$ cat src/rtl/wb_mem_arbiter.sv
// Two-master, one-slave Wishbone B4 pipelined arbiter with round-robin grant,
// cyc-long ownership and a per-transfer ack watchdog.
module wb_mem_arbiter #(
   parameter int unsigned ADDR_W  = 32,
   parameter int unsigned DATA_W  = 32,
   parameter int unsigned TIMEOUT = 255
) (
   input  logic                clk,
   input  logic                rst,
   // M0: instruction fetch
   input  logic                m0_cyc,
   input  logic                m0_stb,
   input  logic                m0_we,
   input  logic [ADDR_W-1:0]   m0_adr,
   input  logic [DATA_W-1:0]   m0_dat_o,
   input  logic [DATA_W/8-1:0] m0_sel,
   output logic                m0_ack,
   output logic                m0_err,
   output logic                m0_stall,
   output logic [DATA_W-1:0]   m0_dat_i,
   // M1: load/store
   input  logic                m1_cyc,
   input  logic                m1_stb,
   input  logic                m1_we,
   input  logic [ADDR_W-1:0]   m1_adr,
   input  logic [DATA_W-1:0]   m1_dat_o,
   input  logic [DATA_W/8-1:0] m1_sel,
   output logic                m1_ack,
   output logic                m1_err,
   output logic                m1_stall,
   output logic [DATA_W-1:0]   m1_dat_i,
   // Slave
   output logic                s_cyc,
   output logic                s_stb,
   output logic                s_we,
   output logic [ADDR_W-1:0]   s_adr,
   output logic [DATA_W-1:0]   s_dat_o,
   output logic [DATA_W/8-1:0] s_sel,
   input  logic                s_ack,
   input  logic                s_err,
   input  logic                s_stall,
   input  logic [DATA_W-1:0]   s_dat_i
);

   // Counter is sized to hold TIMEOUT; a 1-bit dummy when the watchdog is disabled.
   localparam int unsigned    WdtW    = (TIMEOUT > 0) ? $clog2(TIMEOUT + 1) : 1;
   localparam logic [WdtW-1:0] WdtLast = WdtW'(TIMEOUT - 1);

   typedef enum logic [1:0] {
      StIdle  = 2'd0,
      StOwnM0 = 2'd1,
      StOwnM1 = 2'd2
   } state_e;

   state_e          state_q, state_d;
   logic            last_q, last_d;   // 0: M0 owned last, 1: M1 owned last
   logic [WdtW-1:0] wdt_q, wdt_d;
   logic            err_q, err_d;     // watchdog error pulse for the owner

   logic                owned, sel_m1;
   logic                own_cyc, own_stb, own_we;
   logic [ADDR_W-1:0]   own_adr;
   logic [DATA_W-1:0]   own_dat;
   logic [DATA_W/8-1:0] own_sel;
   logic                wdt_fire;

   // Read data is broadcast; only ack qualifies it.
   assign m0_dat_i = s_dat_i;
   assign m1_dat_i = s_dat_i;

   // Select the current owner's request signals.
   always_comb begin
      owned   = (state_q != StIdle);
      sel_m1  = (state_q == StOwnM1);
      own_cyc = sel_m1 ? m1_cyc   : m0_cyc;
      own_stb = sel_m1 ? m1_stb   : m0_stb;
      own_we  = sel_m1 ? m1_we    : m0_we;
      own_adr = sel_m1 ? m1_adr   : m0_adr;
      own_dat = sel_m1 ? m1_dat_o : m0_dat_o;
      own_sel = sel_m1 ? m1_sel   : m0_sel;
   end

   // Watchdog: count strobed cycles without a response; an ack in the last cycle wins.
   always_comb begin
      wdt_fire = 1'b0;
      wdt_d    = '0;
      if (TIMEOUT != 0 && owned && own_stb && !err_q && !s_ack && !s_err) begin
         if (wdt_q == WdtLast) begin
            wdt_fire = 1'b1;
         end
         wdt_d = wdt_q + 1'b1;
      end
      err_d = wdt_fire;
   end

   // Arbitration: round-robin on ties, ownership held until the owner drops cyc.
   always_comb begin
      state_d = state_q;
      last_d  = last_q;
      case (state_q)
         StIdle: begin
            if (m0_cyc && m1_cyc) begin
               state_d = last_q ? StOwnM0 : StOwnM1;
               last_d  = ~last_q;
            end else if (m0_cyc) begin
               state_d = StOwnM0;
               last_d  = 1'b0;
            end else if (m1_cyc) begin
               state_d = StOwnM1;
               last_d  = 1'b1;
            end
         end
         StOwnM0, StOwnM1: begin
            if (!own_cyc) state_d = StIdle;
         end
         default: state_d = StIdle;
      endcase
   end

   // Bus routing: owner gets the slave, everyone else sees stall.
   always_comb begin
      s_cyc    = 1'b0;
      s_stb    = 1'b0;
      s_we     = 1'b0;
      s_adr    = '0;
      s_dat_o  = '0;
      s_sel    = '0;
      m0_ack   = 1'b0;
      m0_err   = 1'b0;
      m0_stall = 1'b1;
      m1_ack   = 1'b0;
      m1_err   = 1'b0;
      m1_stall = 1'b1;
      if (owned) begin
         s_cyc   = own_cyc;
         s_stb   = own_stb & ~err_q;   // watchdog cycle withdraws the strobe
         s_we    = own_we;
         s_adr   = own_adr;
         s_dat_o = own_dat;
         s_sel   = own_sel;
         if (sel_m1) begin
            m1_ack   = s_ack;
            m1_err   = s_err | err_q;
            m1_stall = s_stall;
         end else begin
            m0_ack   = s_ack;
            m0_err   = s_err | err_q;
            m0_stall = s_stall;
         end
      end
   end

   // State, round-robin pointer and watchdog registers.
   always_ff @(posedge clk or posedge rst) begin
      if (rst) begin
         state_q <= StIdle;
         last_q  <= 1'b0;
         wdt_q   <= '0;
         err_q   <= 1'b0;
      end else begin
         state_q <= state_d;
         last_q  <= last_d;
         wdt_q   <= wdt_d;
         err_q   <= err_d;
      end
   end

endmodule

$ cat config.mk
export PLATFORM = asap7
export DESIGN_NAME = wb_mem_arbiter
export DESIGN_NICKNAME = d
export VERILOG_FILES = /design/src/rtl/wb_mem_arbiter.sv
export SDC_FILE = /design/constraint.sdc
export NUM_CORES = 1
export LEC_CHECK = 0
export BUFFER_PORTS_ARGS = -buffer_cell BUFx2_ASAP7_75t_R
export CAP_MARGIN = 10
export CORE_ASPECT_RATIO = 0.5
export CORE_MARGIN = 1
export CORE_UTILIZATION = 30
export CORNER = TC
export DETAILED_ROUTE_END_ITERATION = 16
export PLACE_DENSITY_LB_ADDON = 0.2
export SLEW_MARGIN = 20
export SYNTH_ARGS = -nofsm -noshare
export SYNTH_HDL_FRONTEND = slang
export SYNTH_SLANG_ARGS = --single-unit
$ cat constraint.sdc
# times in ps, capacitances in fF
create_clock -name clk -period 319 [get_ports clk]
set_input_delay 63.8 -clock clk [delete_from_list [all_inputs] [get_ports clk]]
set_output_delay 63.8 -clock clk [all_outputs]
set_load 2 [all_outputs]
Word level (Yosys, flattened, before mapping) --
Cells that the tools add are included. W data, S select, Z words.
Word-level totals: bits in registers 12, bits of input ports 179, output and inout port bits 141, word-level logic and storage cells 64
Operators by class: $add $sub $neg 1, equal/unequal tests 5, mux-type cells 36, bitwise logic cells 4, reductions and logical operators 14
Operator list (number):
- $mux W32 | 4
- $mux W1 | 23
- $mux W2 | 5
- $add A8 B1 Y8 const B | 1
- $eq A8 B8 Y1 const B | 1
- $mux W4 | 2
- $mux W8 | 1
- $logic_and A1 B1 Y1 | 5
- $ne A4 B4 Y1 const B | 1
- $pmux W2 S2 | 1
- $reduce_and A2 Y1 | 2
- $logic_not A1 Y1 | 3
- $reduce_bool A3 Y1 | 1
- $eq A2 B1 Y1 const B | 1
- $eq A2 B2 Y1 const B | 1
- $logic_not A2 Y1 | 1
- $ne A2 B2 Y1 const B | 1
- $not A1 Y1 | 2
- $reduce_bool A2 Y1 | 1
- $reduce_or A2 Y1 | 1
- $and A1 B1 Y1 | 1
- $or A1 B1 Y1 | 1

Longest topological paths before layout --
word-level depth 7, mapped depth 6, depth with buffers taken out 4

Worst setup path after synthesis --
Ideal clock, no wire load.
path kind reg-to-output, start register state_q[0], end output port s_adr[22], arrival time 178.1 ps, data required time 255.2 ps, path slack 77.1 ps, cell stages (with the launch flop) 6, cell sequence DFFASRHQNx1 > BUFx3 > INVx1 > BUFx2 > BUFx2 > AO22x1
On the way: longest elaborated chain between the ends 3
Ends and longest elaborated chain:
- from (decl) | line 55 | state_e state_q, state_d;
- from (signal assigned) | line 156 | state_q <= StIdle;
- from (signal assigned) | line 161 | state_q <= state_d;
- $eq A2 B2 Y1 | line 74 | sel_m1 = (state_q == StOwnM1);
- $mux W32 | line 78 | own_adr = sel_m1 ? m1_adr : m0_adr;
- $mux W32 (*) | line 134 | if (owned) begin
- to (decl) | line 36 | output logic [ADDR_W-1:0] s_adr,
Every way passes the cells marked *; elsewhere a longest branch is shown, timed or not.

Final worst setup path --
start register state_q[0], end output port s_adr[31]
Same word-level chain as after synthesis.

==> reports/qor.yml <==
run_status: "finished clean"
initial_core_util_pct: 30.84
clk_root_buffer_cell: "BUFx4"
maxCapViolCount: 0
drc_errors: 0
io_pins: 320
slew-limit-headroom_pct: 68.74
antenna_cells: 0
post_drt_via_cell_ratio: 7.111
path_class: "register to primary output"
insertion_delay_ps: 48
hp-class: "input port to async pin"
yosysWarnings: 1
swShare_pct: 41.21
dp_cells: 418
grt_max_degree: 40
ys_types: 21
path_clk_slew_ps: 17
yosysMostFrequentCell: "BUFx2"
stdcell_count: 425
crit_arrival_ps: 251
p_clk_share_pct: 14.1
syn_area_um2: 24.20
antenna_left: 0
max_freq_ghz: 3.174
grt_pass1_vias: 3053
switchingPower_mw: 0.1237
yosysTopAreaCell: "AO22x1"
setup_violations: 0
synth_top_area_share_pct: 37.95
dp_slack_ps: 31.89
fin_nets: 559
cts_tree: "done"
syn_inst: 214
internal_power_mw: 0.1765
clk_path_buf_depth: 2
fp.dieH_um: 8.351
drt-total-wl_um: 1071
ys_seq_area_share_pct: 18.80
tightest_slew_ps: 100.0
ir_worst_vdd_mv: 2.613
slew_viol_final: 0
pwr-share-seq_pct: 12.2
ctsHoldBuffers: 0
cellLeakagePower_nw: 30.28
gp_congestion: 0.6310
startpoint_type: "register"
synthTopCellsByArea: "AO22x1, BUFx2, DFFASRHQNx1, AND3x1, AND2x2"
clock_sinks: 12
dpl.hpwl_um: 924
grt.overflow.total: 0
ys_seq_elements: 12
gr-usage-all-layers_pct: 9.797
htreeDepth: 1
port_buffers: 223
synthToLayoutAreaGrowth_pct: 56.56
drive_gt1_share_pct: 67.28
die-area_um2: 122.8
drtIter0Drc: 32
avgSynthCellArea_um2: 0.1131
cp_max_fo: 34
firstDrtPassIters: 3
wl_per_cell_um: 2.520
min_period_ps: 315.1
die_w_um: 14.70
fin_crit_sh_pct: 98.78
core-area_um2: 78.47
powerDensity_nw_per_um2: 7923
row_count: 23
p_comb_share_pct: 73.6
clock-skew-final_ps: 1.678
grt_pass1_wl_um: 1518
cp.required_ps: 255
worst_slack_ps: 3.895
rsz0062_at_grt: "true"
synthArstFlopShare_pct: 100.0
setup.worst_path.end_class: "primary output"
synth_flop_cell: "DFFASRHQNx1"
cts_buffers: 3
via_count: 3022
netlist_top_cells_count: "BUFx2, AO22x1, DFFASRHQNx1"
finalHoldViolCount: 0
flip-flops by register name, indices dropped and copies added, names as in the netlist:
register / count
wdt_q: 8
state_q: 2
last_q: 1
err_q: 1
final cells by class:
type	count	area, µm²
clock buffers	4	0.4811
fillers	458	40.58
inverters	8	0.3645
multi-input cells	112	13.33
flip-flops and latches	12	4.549
well taps	46	1.341
tie cells	12	0.5249
repair buffers	231	17.31
cells in the final DEF (no fill, tap or decap):
master       netlist  final
OR4x1              1      1
INVx2              0      1
INVx1              8      7
AND2x2             6      6
BUFx2             79    223
XOR2x2             2      2
OR2x4              1      1
OA21x2             3      3
BUFx6f             0      3
OR2x2              2      2
OAI21x1            1      1
OR5x1              2      2
BUFx12f            0      1
NOR2x1             3      3
BUFx4              0      3
OR3x1              4      4
TIEHIx1            1     12
BUFx8              0      1
AND3x2             2      2
AND3x1             7      7
DFFASRHQNx1       12     12
AO22x1            70     70
NAND2x1            5      5
OA211x2            2      2
BUFx3              2      4
AND2x4             1      1
cell families (layout without fill, tap and decap cells):
kind of cell | Yosys count | after routing | synth area share (%)
flip-flops | 12 | 12 | 18.80
other | 1 | 12 | 0.1807
AO/OA/AOI/OAI | 76 | 76 | 40.66
XOR/XNOR | 2 | 2 | 1.325
buffers and inverters | 89 | 243 | 25.96
AND/OR/NAND/NOR | 34 | 34 | 13.07
power groups by stage:
stage                     Sequential, mW  Clock, mW  Combinational, mW
after floorplan                   0.0369          0              0.137
after global placement            0.0381          0              0.211
after detailed placement          0.0384          0              0.213
after CTS                         0.0368     0.0431              0.219
after global routing              0.0370     0.0450              0.230
final                             0.0368     0.0424              0.221
through the flow:
step           power, mW  hold slack [ps]  utilization (%)  instance area (µm²)  setup TNS, ps
2_1_floorplan     0.1744            67.40                -                24.68              0
3_3_place_gp      0.2495            74.11            47.03                36.90              0
3_5_place_dp      0.2515            74.50            47.03                36.90              0
4_1_cts           0.2987            37.02            48.03                37.69              0
5_1_grt           0.3118            37.39            48.29                37.89         -3.522
6_report          0.3002            34.63            48.29                37.89              0
critical path, cell delays in order, from the launching register on:
cell and delay [ps]:
DFFASRHQNx1 73, INVx2 34, BUFx6f 33, AO22x1 31, BUFx2 23
routing by layer:
layer  wire, µm  track usage [%]  share of wire, %  up-vias
M1            -                -                 -     1038
M2          296            17.56                28     1352
M3          394            16.12                37      318
M4          147            4.594                14      298
M5          227            10.89                21       16
M6            4           0.5747              0.37        0
M7            0                0                 0        -
what timing repair did:
item	CTS	global route
resized for setup	2	5
pin swaps	0	1
setup buffers	3	0
gates cloned	0	0
endpoints found under the setup margin	73	62
path summary, 6_finish.rpt:
| kind | end | cells past startpoint | from | slack, ps |
|---|---|---|---|---|
| setup / recovery | s_adr[31] | 4 | state_q[0] | 4 |
| hold / removal | wdt_q[5] | 2 | rst | 35 |
| setup reg to reg | wdt_q[7] | 4 | wdt_q[0] | 70 |
| hold reg to reg | wdt_q[6] | 2 | wdt_q[6] | 75 |
| max in group asynchronous | err_q | 2 | rst | 262 |
| min in group clk | state_q[0] | 3 | m0_cyc | 45 |
Power figures use the tool's default switching activity.
